**src/rtl/mips_pkg.sv**
```systemverilog
// Shared constants for the MIPS pipeline:
// load-type encodings and the hard-wired zero register.
package mips_pkg;
    localparam logic [2:0] LD_LW  = 3'd0;
    localparam logic [2:0] LD_LB  = 3'd1;
    localparam logic [2:0] LD_LBU = 3'd2;
    localparam logic [2:0] LD_LH  = 3'd3;
    localparam logic [2:0] LD_LHU = 3'd4;
    localparam logic [4:0] REG_ZERO = 5'd0;
endpackage

```
**src/rtl/mem_wb_stage_load_align.sv**
```systemverilog
// Sub-word load alignment and extension.
// Reports LW/LH/LHU accesses that are not naturally aligned.
module load_align
    import mips_pkg::*;
(
    input  logic [31:0] i_rdata,
    input  logic [1:0]  i_addr_lo,
    input  logic [2:0]  i_load_type,
    output logic [31:0] o_data,
    output logic        o_misalign
);
    logic [7:0]  w_byte;
    logic [15:0] w_half;

    always_comb begin
        w_byte = i_rdata[7:0];
        case (i_addr_lo)
            2'd1:    w_byte = i_rdata[15:8];
            2'd2:    w_byte = i_rdata[23:16];
            2'd3:    w_byte = i_rdata[31:24];
            default: w_byte = i_rdata[7:0];
        endcase
        w_half = i_addr_lo[1] ? i_rdata[31:16] : i_rdata[15:0];
    end

    // Encodings 5-7 fall through to the LW behaviour.
    always_comb begin
        o_data     = i_rdata;
        o_misalign = (i_addr_lo != 2'b00);
        case (i_load_type)
            LD_LB: begin
                o_data     = {{24{w_byte[7]}}, w_byte};
                o_misalign = 1'b0;
            end
            LD_LBU: begin
                o_data     = {24'd0, w_byte};
                o_misalign = 1'b0;
            end
            LD_LH: begin
                o_data     = {{16{w_half[15]}}, w_half};
                o_misalign = i_addr_lo[0];
            end
            LD_LHU: begin
                o_data     = {16'd0, w_half};
                o_misalign = i_addr_lo[0];
            end
            default: begin
                o_data     = i_rdata;
                o_misalign = (i_addr_lo != 2'b00);
            end
        endcase
    end
endmodule

```
**src/rtl/mem_wb_stage.sv**
```systemverilog
// MEM/WB pipeline register and write-back formatter.
// Drives the register-file write port and the retire counter.
module mem_wb_stage
    import mips_pkg::*;
#(
    parameter int unsigned CNT_W = 32
) (
    input  logic             Clk,
    input  logic             Rst,
    input  logic             Stall,
    input  logic             Flush,
    input  logic             MemValid,
    input  logic             MemRegWrite,
    input  logic             MemToReg,
    input  logic [2:0]       MemLoadType,
    input  logic [1:0]       MemAddrLo,
    input  logic [31:0]      MemRdata,
    input  logic [31:0]      MemAluResult,
    input  logic [4:0]       MemWriteR,
    output logic             RegWrite,
    output logic [4:0]       WriteR,
    output logic [31:0]      WriteD,
    output logic             WbValid,
    output logic             MisalignErr,
    output logic [CNT_W-1:0] RetireCount
);
    logic [31:0] w_al_data;
    logic        w_al_mis;
    logic        w_mis;
    logic        w_rw;
    logic [31:0] w_wd;

    logic             r_rw;
    logic [4:0]       r_wr;
    logic [31:0]      r_wd;
    logic             r_valid;
    logic             r_mis;
    logic [CNT_W-1:0] r_cnt;

    load_align u_align (
        .i_rdata     (MemRdata),
        .i_addr_lo   (MemAddrLo),
        .i_load_type (MemLoadType),
        .o_data      (w_al_data),
        .o_misalign  (w_al_mis)
    );

    assign w_mis = MemValid & MemToReg & w_al_mis;
    assign w_rw  = MemValid & MemRegWrite
                 & (MemWriteR != REG_ZERO) & ~w_mis;
    assign w_wd  = MemToReg ? w_al_data : MemAluResult;

    always_ff @(posedge Clk) begin
        if (Rst) begin
            r_rw    <= 1'b0;
            r_wr    <= '0;
            r_wd    <= '0;
            r_valid <= 1'b0;
            r_mis   <= 1'b0;
            r_cnt   <= '0;
        end else if (Flush) begin
            r_rw    <= 1'b0;
            r_wr    <= '0;
            r_wd    <= '0;
            r_valid <= 1'b0;
            r_mis   <= 1'b0;
        end else if (!Stall) begin
            r_rw    <= w_rw;
            r_wr    <= MemWriteR;
            r_wd    <= w_wd;
            r_valid <= MemValid;
            r_mis   <= w_mis;
            r_cnt   <= r_cnt + {{(CNT_W-1){1'b0}}, MemValid};
        end
    end

    assign RegWrite    = r_rw;
    assign WriteR      = r_wr;
    assign WriteD      = r_wd;
    assign WbValid     = r_valid;
    assign MisalignErr = r_mis;
    assign RetireCount = r_cnt;
endmodule

```
**config.mk**
```make
export PLATFORM = ihp-sg13g2
export DESIGN_NAME = mem_wb_stage
export DESIGN_NICKNAME = d
export VERILOG_FILES = /design/src/rtl/mips_pkg.sv /design/src/rtl/mem_wb_stage_load_align.sv /design/src/rtl/mem_wb_stage.sv
export SDC_FILE = /design/constraint.sdc
export NUM_CORES = 1
export LEC_CHECK = 0
export BUFFER_PORTS_ARGS = -buffer_cell sg13g2_buf_2
export CELL_PAD_IN_SITES_DETAIL_PLACEMENT = 0
export CELL_PAD_IN_SITES_GLOBAL_PLACEMENT = 1
export CORE_ASPECT_RATIO = 1.2
export CORE_MARGIN = 20
export CORE_UTILIZATION = 40
export CTS_CLUSTER_DIAMETER = 60
export DETAILED_ROUTE_END_ITERATION = 8
export GPL_TIMING_DRIVEN = 1
export MAX_ROUTING_LAYER = Metal4
export PLACE_DENSITY = 0.83
export SLEW_MARGIN = 5
export SYNTH_ARGS = -nofsm -noshare
export SYNTH_HDL_FRONTEND = slang
export SYNTH_SLANG_ARGS = --single-unit
```
**constraint.sdc**
```tcl
create_clock -name Clk -period 1.85 [get_ports Clk]
set_clock_uncertainty 0.05 [all_clocks]
set_input_delay 0 -clock Clk [delete_from_list [all_inputs] [get_ports Clk]]
set_output_delay 0 -clock Clk [all_outputs]
set_load 0.05 [all_outputs]
```
### After elaboration in Yosys (flattened, before gate mapping)

Cells that the tools add are included.

| word-level totals | value |
|---|---|
| register bits after elaboration | 72 |
| input bits | 81 |
| output and inout port bits | 72 |

| operators by class | value |
|---|---|
| add/subtract/negate cells | 1 |
| equality and inequality tests | 7 |
| multiplexer cells | 5 |
| bitwise operators | 8 |
| reductions and logical operators | 6 |

Operators with widths:

| cell | count |
|---|---|
| case mux 32 bit (4 select lines) | 1 |
| adder 32 x 1 -> 32 bit | 1 |
| 2-to-1 mux 32 bit | 1 |
| case mux 8 bit (3 select lines) | 1 |
| 2-to-1 mux 16 bit | 1 |
| == test 3 x 2 -> 1 bit, second input constant | 2 |
| OR reduction 2 bit | 3 |
| bitwise AND 1 bit | 5 |
| nonzero test 5 bit | 1 |
| == test 2 bit, second input constant | 2 |
| == test 3 x 1 -> 1 bit, second input constant | 1 |
| == test 3 bit, second input constant | 1 |
| NOT 1 bit | 3 |
| == test 2 x 1 -> 1 bit, second input constant | 1 |
| case mux 1 bit (2 select lines) | 1 |
| AND reduction 2 bit | 1 |
| nonzero test 2 bit | 1 |

### Depth between registers and ports, before layout

Gate-level depths: netlist of run 1.

| logic depth | value |
|---|---|
| word-level depth | 6 |
| mapped depth | 8 |

### Hierarchy

Synthesis of run 1 repeated with hierarchy kept, for this count alone.

| unflattened totals | value |
|---|---|
| cells, all modules | 604 |
| area, all modules | 8,810.1 µm² |

Modules (own cells, without submodules):

| module | times used | cells each | area an instance (µm²) |
|---|---|---|---|
| mem_wb_stage | 1 | 418 | 6,664.3 |
| load_align | 1 | 186 | 2,145.8 |

### Worst setup path after synthesis of run 1

No wires, ideal clock.

| timing path | value |
|---|---|
| path kind | register -> register |
| start | register r_cnt[8], in the netlist RetireCount[8] |
| end | register r_cnt[31], in the netlist RetireCount[31] |
| library setup time | 122 ps |
| data arrival time | 1,515 ps |
| slack | 163 ps |
| cell stages (with the launch flop) | 6 |
| buffers on the path | 0 |
| path through | dfrbpq_1 -> nand4_1 -> nor4_2 -> nand4_1 -> nor4_2 -> mux2_1 |

| on the way | value |
|---|---|
| cells in the longest elaborated chain, start to end | 1 |

Ends and longest elaborated chain:

| item | line | text |
|---|---|---|
| from (decl) | mem_wb_stage.sv:38 | `logic [CNT_W-1:0] r_cnt;` |
| from (signal assigned) | mem_wb_stage.sv:73 | `r_cnt <= r_cnt + {{(CNT_W-1){1'b0}}, MemValid};` |
| adder 32 x 1 -> 32 bit | mem_wb_stage.sv:73 |  |

Every way passes these cells.
A chain may end at the register's enable or synchronous reset.

### Worst setup path in the final report of run 1

| timing path | value |
|---|---|
| start | input Flush |
| end | register r_wd[1], in the netlist WriteD[1] |

| on the way | value |
|---|---|
| cells in the longest elaborated chain, start to end | 1 |

Ends and longest elaborated chain:

| item | line | text |
|---|---|---|
| from (decl) | mem_wb_stage.sv:11 | `input logic Flush,` |
| OR reduction 2 bit (no source line) | n/a |  |
| to (signal assigned) | mem_wb_stage.sv:70 | `r_wd <= w_wd;` |
| to (decl) | mem_wb_stage.sv:35 | `logic [31:0] r_wd;` |

Every way passes these cells.

==> flow_summary.yaml, run 1 <==
run_status:
  status: "finished, violations left"
  failed_checks: "fanout limit"
die:
  io_pins: 153
  rows: 38
  tap_cells: 0
  die_w_um: 164.8
  initial_core_util: 0.4189
  fp.dieH_um: 189.8
  die-area_mm2: 0.03129
  fp.coreArea_mm2: 0.01786
timing:
  maxSlewHeadroom: 0.7842
  finalCritPeriodShare: 0.9598
  whs_ps: 17.73
  drv_fanout: 1
  slew_viol_final: 0
  rsz0062_at_grt: "no"
  hold_viol_final: 0
  max_clock_freq_mhz: 563.2
  setup_viol: 0
  setup_tns_ps: 0
  tightest_slew_ps: 541.0
  finalWorstSetupSlack_ps: 74.32
  period_needed_ps: 1776
pwr:
  power_density_mw_per_mm2: 394.3
  leakagePower_nw: 489.4
  p_total_mw: 4.469
  vdd_drop_max_mv: 7.576
logic_synthesis:
  synth_ff_type: "dfrbpq_1"
  netlist.top_cell.by_area: "dfrbpq_1"
  ys.warnings.count: 1
  synth_top_area_frac: 0.4715
  ys_top_cells_by_count: "o21ai_1 (75), dfrbpq_1 (72), nand2_1 (65)"
  synthTopCellsByArea: "dfrbpq_1 (47%), o21ai_1 (9.1%), nand2_1 (6.3%)"
  synth_seq_area_share: 0.4715
  synth-seq-cells: 72
  syn_area_mm2: 0.007481
  syn_area_per_cell_um2: 15.20
  synth.most_common_cell: "o21ai_1"
  postSynthCellCount: 492
  synthDistinctLibCells: 29
critical_path:
  r2r_slack_ps: 280
  cp.required_ps: 1970
  path_max_fanout: 8
  setup.worst_path.end_class: "register"
  setup.worst_path.start_class: "input port"
  critical_path_arrival_ps: 1900
  critPathKind: "input port to register"
cells_and_area:
  syn_to_final_growth_pct: 51.49
  insertedDiodeCount: 0
  final_nets: 888
  final_core_util: 0.6346
  layout-drive-gt1-share: 0.2140
run:
  maxCapViolations: 0
detailed_routing:
  detail_route.vias_per_cell: 5.466
  drt_wl_total_um: 21210
  drc: 0
  wire_per_inst_um: 26.09
  firstDrtPassIters: 4
  vias: 4444
  ant_nets: 0
  drt_iter0_markers: 253
place:
  place_congestion: 0.6470
  dp_slack_ps: 298.3
  dpl.hpwl_um: 16620
  portBuffers: 152
clock_tree:
  cts_setup_buffers: 0
  cts_buffers: 17
  h-tree-depth: 4
  clock_sinks: 72
  clk_latency_ps: 290
  clockBufferDepth: 2
  cts.clk_slew.worst_paths_ps: 30
  cts_tree: "done"
  cts-root-buf: "buf_8"
hold_path:
  hp-class: "input port to register"
global_routing:
  grt_pass1_wl_um: 31750
  grt_max_degree: 17
  overflow: 0
  first_global_vias: 4573
  track_usage: 0.1238
  antenna_found_initial: 0
-- critical path: stages --
cell	delay (ps)
dlygate4sd3_1	370
buf_2	100
or2_1	140
nor2_1	320
o21ai_1	90
dlygate4sd3_1	400
o21ai_1	90
dlygate4sd3_1	390
-- final timing paths --
check        cells after the start      startpoint              end
max                              8           Flush        WriteD[1]
min                              5     MemRdata[9]        WriteD[9]
max reg2reg                      5  RetireCount[3]  RetireCount[31]
min reg2reg                      2      WriteD[13]       WriteD[13]
-- registers in the layout, indices dropped and copies added (netlist names) --
name / count
MisalignErr: 1
RegWrite: 1
RetireCount: 32
WbValid: 1
WriteD: 32
WriteR: 5
-- layout by cell type, fill, tap and decap left out, types with 8 or more instances in the layout --
master	n
buf_2	152
o21ai_1	75
dfrbpq_1	72
tiehi	72
dlygate4sd3_1	70
nand2_1	65
nor2_1	44
buf_1	41
inv_1	31
a21oi_1	28
a221oi_1	24
xor2_1	22
buf_16	16
nand4_1	15
nor2b_1	12
and3_1	11
nand3_1	10
nor4_1	10
xnor2_1	9
and2_1	8
-- metal layers --
layer,vias to the layer above,part of all wire,global-route usage,wire (um)
Metal1,2329,-,-,-
Metal2,2011,0.53,0.2333,11320
Metal3,104,0.43,0.1343,9042
Metal4,0,0.040,0.001279,854
Metal5,-,0,-,0
-- layout make-up --
class | count | area [um^2]
clock inverters | 8 | 43.55
fillers | 925 | 6525
multi-input cells | 358 | 3545
clock buffers | 17 | 749.3
flip-flops and latches | 72 | 3527
tie cells | 72 | 522.5
inverters | 23 | 125.2
repair buffers | 263 | 2820
-- power by group --
group,internal [mW],switching [mW]
registers,2.15,0.0119
clock network,1.30,0.542
logic,0.200,0.258
total,3.66,0.812
-- kinds of logic (layout without fill, tap and decap cells) --
kind of cell / Yosys count / in the layout / synth area share
other: 1 / 72 / 0.0009702
AND/OR/NAND/NOR: 194 / 194 / 0.2302
multiplexers: 3 / 3 / 0.007276
XOR/XNOR: 31 / 31 / 0.06015
buffers and inverters: 61 / 311 / 0.05360
AO/OA/AOI/OAI: 130 / 130 / 0.1763
flip-flops: 72 / 72 / 0.4715
-- what timing repair did --
item | CTS | global route
hold buffers | 70 | 0
endpoints found under the hold margin | 46 | 0
resized for setup | 0 | 0
-- metrics by stage --
step | cell area [um^2] | std cells
floorplan | 7996 | 563
global placement | 9397 | 718
detailed placement | 9397 | 718
CTS | 11330 | 813
global route | 11330 | 813
finish | 11330 | 813
Power figures use the tool's default switching activity.
==> run 2, diff against run 1 <==
==> constraint.sdc (replaced) <==
create_clock -name Clk -period 1.85 [get_ports Clk]
set_clock_uncertainty 0.05 [all_clocks]
set_input_delay 0.0925 -clock Clk [delete_from_list [all_inputs] [get_ports Clk]]
set_output_delay 0.0925 -clock Clk [all_outputs]
set_load 0.05 [all_outputs]
==> run 2 against run 1 <==
The run still ends with fanout limit unresolved. Non-clock buffer count decreased by 5. Hold slack better by 5.9 ps. Via count grew 0.83%. Combinational power shrank 2%. Cell count is 0.62% lower. Clock power about the same. Largest power group unchanged. Critical endpoint is now WriteD[22]. Critical path depth fell by 1. Cell area fell by 0.93%. Register-to-register slack better by 40 ps.
==> flow_summary.yaml, run 2 (synthesized netlist as in run 1, its figures left out) <==
pwr:
  pwr-share-seq: 0.484
  leakagePower_nw: 489.7
  internal-power_mw: 3.649
  p_sw_uw: 824.7
  vdd_drop_max_mv: 8.382
  pwr-share-clk: 0.416
  power_density_mw_per_mm2: 398.5
  p_total_mw: 4.474
  swShare: 0.1843
  combPwrFrac: 0.101
cells_and_area:
  layout_commonest_cell: "buf_2"
  multi_input_area_mm2: 0.003549
  final_nets: 883
  final-seq-area_mm2: 0.003527
  fillers: 956
  final_cell_mix: "buf_2 (152), o21ai_1 (75), dfrbpq_1 (72), tiehi (72), nand2_1 (65)"
  insertedDiodeCount: 0
  final_core_util: 0.6287
  layout-drive-gt1-share: 0.2166
  syn_to_final_growth_pct: 50.08
detailed_routing:
  detail_route.vias_per_cell: 5.546
  drt-metal2-wl_um: 11580
  wire_per_inst_um: 26.36
  ant_nets: 0
  drt_iter0_markers: 297
  drt_wl_total_um: 21300
  firstDrtPassIters: 4
  metal3_wirelength_um: 9261
  drc: 0
  wl_metal4_um: 451
  vias: 4481
critical_path:
  critPathKind: "input port to register"
  critPathSlowestCell: "dlygate4sd3_1"
  cp.required_ps: 1970
  cp_num_buf_inv: 5
  setup.worst_path.start_class: "input port"
  setup.worst_path.end_class: "register"
  slowest_delay_ps: 410
  critical_path_arrival_ps: 1850
  r2r_slack_ps: 320
  worst_path_dominant_cell_family: "buffers and inverters"
  path_max_fanout: 8
  reg2reg_depth: 5
  cp_cell_sequence: "dlygate4sd3_1 > buf_2 > buf_1 > nor2_1 > buf_1 > a221oi_1 > dlygate4sd3_1"
  cp.depth: 7
clock_tree:
  clock_sinks: 72
  cts-root-buf: "buf_8"
  cts_tree: "done"
  h-tree-depth: 4
  cts.clk_slew.worst_paths_ps: 30
  cts_setup_buffers: 0
  clockBufferDepth: 2
  clk_latency_ps: 290
  cts_buffers: 17
die:
  io_pins: 153
  tap_cells: 0
  die_w_um: 164.8
  fp.coreArea_mm2: 0.01786
  initial_core_util: 0.4189
  die-area_mm2: 0.03129
  fp.dieH_um: 189.8
  rows: 38
global_routing:
  metal2_usage: 0.2346
  use_metal3: 0.1376
  track_usage: 0.1251
  metal4_usage: 0
  first_global_vias: 4604
  grt_pass1_wl_um: 31880
  antenna_found_initial: 0
  grt_max_degree: 17
  grt_most_used_layer: "Metal2"
  overflow: 0
timing:
  maxSlewHeadroom: 0.8449
  finalCritPeriodShare: 0.9334
  slew_viol_final: 0
  period_needed_ps: 1727
  drv_fanout: 1
  setup_viol: 0
  tightest_slew_ps: 389.0
  rsz0062_at_grt: "no"
  max_clock_freq_mhz: 579.1
  finalWorstSetupSlack_ps: 123.2
  setup_tns_ps: 0
  hold_viol_final: 0
  whs_ps: 23.63
hold_path:
  hp-class: "input port to register"
  hold_depth: 4
run:
  maxCapViolations: 0
run_status:
  status: "finished, violations left"
  failed_checks: "fanout limit"
place:
  place_congestion: 0.6496
  portBuffers: 152
  dpl.hpwl_um: 16770
  dp_slack_ps: 326.2
## run 2: cell count changes in the layout (fill, tap and decap cells not counted)
cell           delta
dlygate4sd3_1     -8
nor2_2            +1
buf_1             +3
nor2_1            -1
## run 2: metrics by stage
step | area, um^2 | cells
floorplan | 7996 | 563
global placement | 9419 | 721
detailed placement | 9419 | 721
CTS | 11220 | 808
global route | 11230 | 808
finish | 11230 | 808
## run 2: cell type report
class | instances | area share
Multi-Input combinational cell | 358 | 0.3161
Inverter | 23 | 0.01115
Clock inverter | 8 | 0.003878
Sequential cell | 72 | 0.3142
Timing Repair Buffer | 258 | 0.2414
Tie cell | 72 | 0.04654
Clock buffer | 17 | 0.06674
## run 2: layer usage
layer   up-vias  part of all wire
Metal1     2321                 -
Metal4        0             0.021
Metal3       89              0.43
Metal5        -                 0
Metal2     2071              0.54
## run 2: path summary, 6_finish.rpt
| path | to | from |
|---|---|---|
| worst max register to register | RetireCount[31] | RetireCount[7] |
| worst min-delay path | RegWrite | MemRegWrite |
| worst max-delay path | WriteD[22] | Stall |
| worst min register to register | WriteD[0] | WriteD[0] |
## run 2: timing repair
action,4_1_cts,5_1_grt
endpoints found under the setup margin,0,1
endpoints found under the hold margin,41,0
gates resized for setup,0,1
hold buffers,62,0
## run 2: worst min-delay path: stages
cell	delay, ps
buf_2	60
nand2_1	30
nor3_1	30
a21o_1	110
## run 2: power by group through the flow
stage               Clock (mW)  Sequential, mW  Combinational [mW]
floorplan                    0            2.24               0.157
CTS                       1.89            2.16               0.442
detailed placement           0            2.18               0.366
global placement             0            2.18               0.362
finish                    1.86            2.16               0.450
global route              1.95            2.17               0.486
==> run 3, diff against run 2 <==
CTS_BUF_LIST = sg13g2_buf_2   (was not set)
==> run 3 against run 2 <==
The run still ends with fanout limit unresolved. Sequential power about the same. Die area unchanged. Flip-flop and latch count unchanged. Power down 29%. Cell area down 4.6%. Sequential share of layout area up 1.5 points. Wire length down 0.38%. Largest cell class unchanged. Highest routed layer unchanged.
==> flow_summary.yaml, run 3 (synthesized netlist as in run 1, its figures left out) <==
run_status:
  status: "finished, violations left"
  failed_checks: "fanout limit"
clock_tree:
  clk_latency_ps: 340
  clockBufferDepth: 2
  clock_sinks: 72
  cts_setup_buffers: 0
  cts.clk_slew.worst_paths_ps: 70
  cts_tree: "done"
  cts_buffers: 17
  h-tree-depth: 4
  cts-root-buf: "buf_2"
critical_path:
  cp.required_ps: 2030
  setup.worst_path.end_class: "register"
  r2r-start: "RetireCount[7]"
  path_max_fanout: 8
  crit_start: "Rst"
  setup.worst_path.start_class: "input port"
  critical_path_arrival_ps: 1940
  critPathKind: "input port to register"
timing:
  drv_fanout: 1
  tightest_slew_ps: 376.5
  setup_viol: 0
  maxSlewHeadroom: 0.8498
  whs_ps: 52.18
  finalCritPeriodShare: 0.9537
  max_clock_freq_mhz: 566.8
  slew_viol_final: 0
  setup_tns_ps: 0
  hold_viol_final: 0
  rsz0062_at_grt: "no"
  period_needed_ps: 1764
  finalWorstSetupSlack_ps: 85.63
die:
  fp.dieH_um: 189.8
  die-area_mm2: 0.03129
  rows: 38
  io_pins: 153
  initial_core_util: 0.4189
  die_w_um: 164.8
  fp.coreArea_mm2: 0.01786
  tap_cells: 0
detailed_routing:
  vias: 4467
  wire_per_inst_um: 26.10
  wl_metal4_um: 661
  drc: 0
  ant_nets: 0
  metal3_wirelength_um: 9245
  drt_wl_total_um: 21220
  drt_iter0_markers: 304
  detail_route.vias_per_cell: 5.494
  firstDrtPassIters: 4
  drt-metal2-wl_um: 11310
place:
  portBuffers: 152
  place_congestion: 0.6496
  dp_slack_ps: 326.2
  dpl.hpwl_um: 16770
global_routing:
  grt_max_degree: 17
  antenna_found_initial: 0
  first_global_vias: 4644
  track_usage: 0.1247
  grt_pass1_wl_um: 31820
  overflow: 0
cells_and_area:
  layout_commonest_cell: "buf_2"
  final_nets: 888
  final_cell_mix: "buf_2 (169), o21ai_1 (75), dfrbpq_1 (72), tiehi (72), dlygate4sd3_1 (67)"
  syn_to_final_growth_pct: 43.22
  fillers: 1007
  layout-drive-gt1-share: 0.2153
  insertedDiodeCount: 0
pwr:
  pwr-share-clk: 0.178
  swShare: 0.2025
  p_sw_uw: 639.7
  combPwrFrac: 0.144
  internal-power_mw: 2.519
  leakagePower_nw: 502.0
  p_total_mw: 3.159
  vdd_drop_max_mv: 3.892
  power_density_mw_per_mm2: 294.9
  pwr-share-seq: 0.678
hold_path:
  min_from: "MemAddrLo[0]"
  hp-class: "input port to register"
run:
  maxCapViolations: 0
==> run 3: cell types whose count changed in the layout (fill, tap and decap cells not counted) <==
cell and delta:
buf_8 -1, buf_2 +17, buf_16 -16, dlygate4sd3_1 +5
==> run 3: power groups by stage <==
stage / Clock, mW / Combinational (mW) / Sequential [mW]
6_report: 0.561 / 0.455 / 2.14
5_1_grt: 0.641 / 0.492 / 2.14
4_1_cts: 0.581 / 0.448 / 2.14
3_5_place_dp: 0 / 0.366 / 2.18
3_3_place_gp: 0 / 0.362 / 2.18
2_1_floorplan: 0 / 0.157 / 2.24
==> run 3: path summary, 6_finish.rpt <==
check	end	slack [ps]	depth (start not counted)
setup reg to reg	RetireCount[31]	310	5
setup / recovery	WriteD[1]	90	8
hold reg to reg	WriteD[13]	240	2
hold / removal	MisalignErr	50	4
==> run 3: stage by stage <==
step / instances / area [um^2] / utilization
3_5_place_dp: 721 / 9419 / 0.5274
4_1_cts: 813 / 10710 / 0.5998
5_1_grt: 813 / 10710 / 0.6000
2_1_floorplan: 563 / 7996 / -
6_report: 813 / 10710 / 0.6000
3_3_place_gp: 721 / 9419 / 0.5274
==> run 3: routing by layer <==
layer   track usage  share of wire  vias to the layer above
Metal1            -              -                     2328
Metal2       0.2334           0.53                     2043
Metal3       0.1376           0.44                       96
Metal4            0          0.031                        0
Metal5            -              0                        -
==> run 3: layout make-up <==
type	instances	area, um^2	area share
multi-input combinational	358	3549	0.3312
sequential	72	3527	0.3292
timing repair buffer	263	2792	0.2606
tie	72	522.5	0.04877
clock buffer	17	154.2	0.01439
inverter	23	125.2	0.01169
clock inverter	8	43.55	0.004064
==> run 3: repair_timing <==
action	CTS	global route
hold endpoints to repair	44	0
resized for setup	0	1
endpoints found under the setup margin	0	1
hold buffers	67	0
==> run 3: critical path: stages <==
cell	delay (ps)
dlygate4sd3_1	360
buf_2	120
or2_1	120
nor2_1	300
o21ai_1	90
dlygate4sd3_1	410
o21ai_1	80
dlygate4sd3_1	380
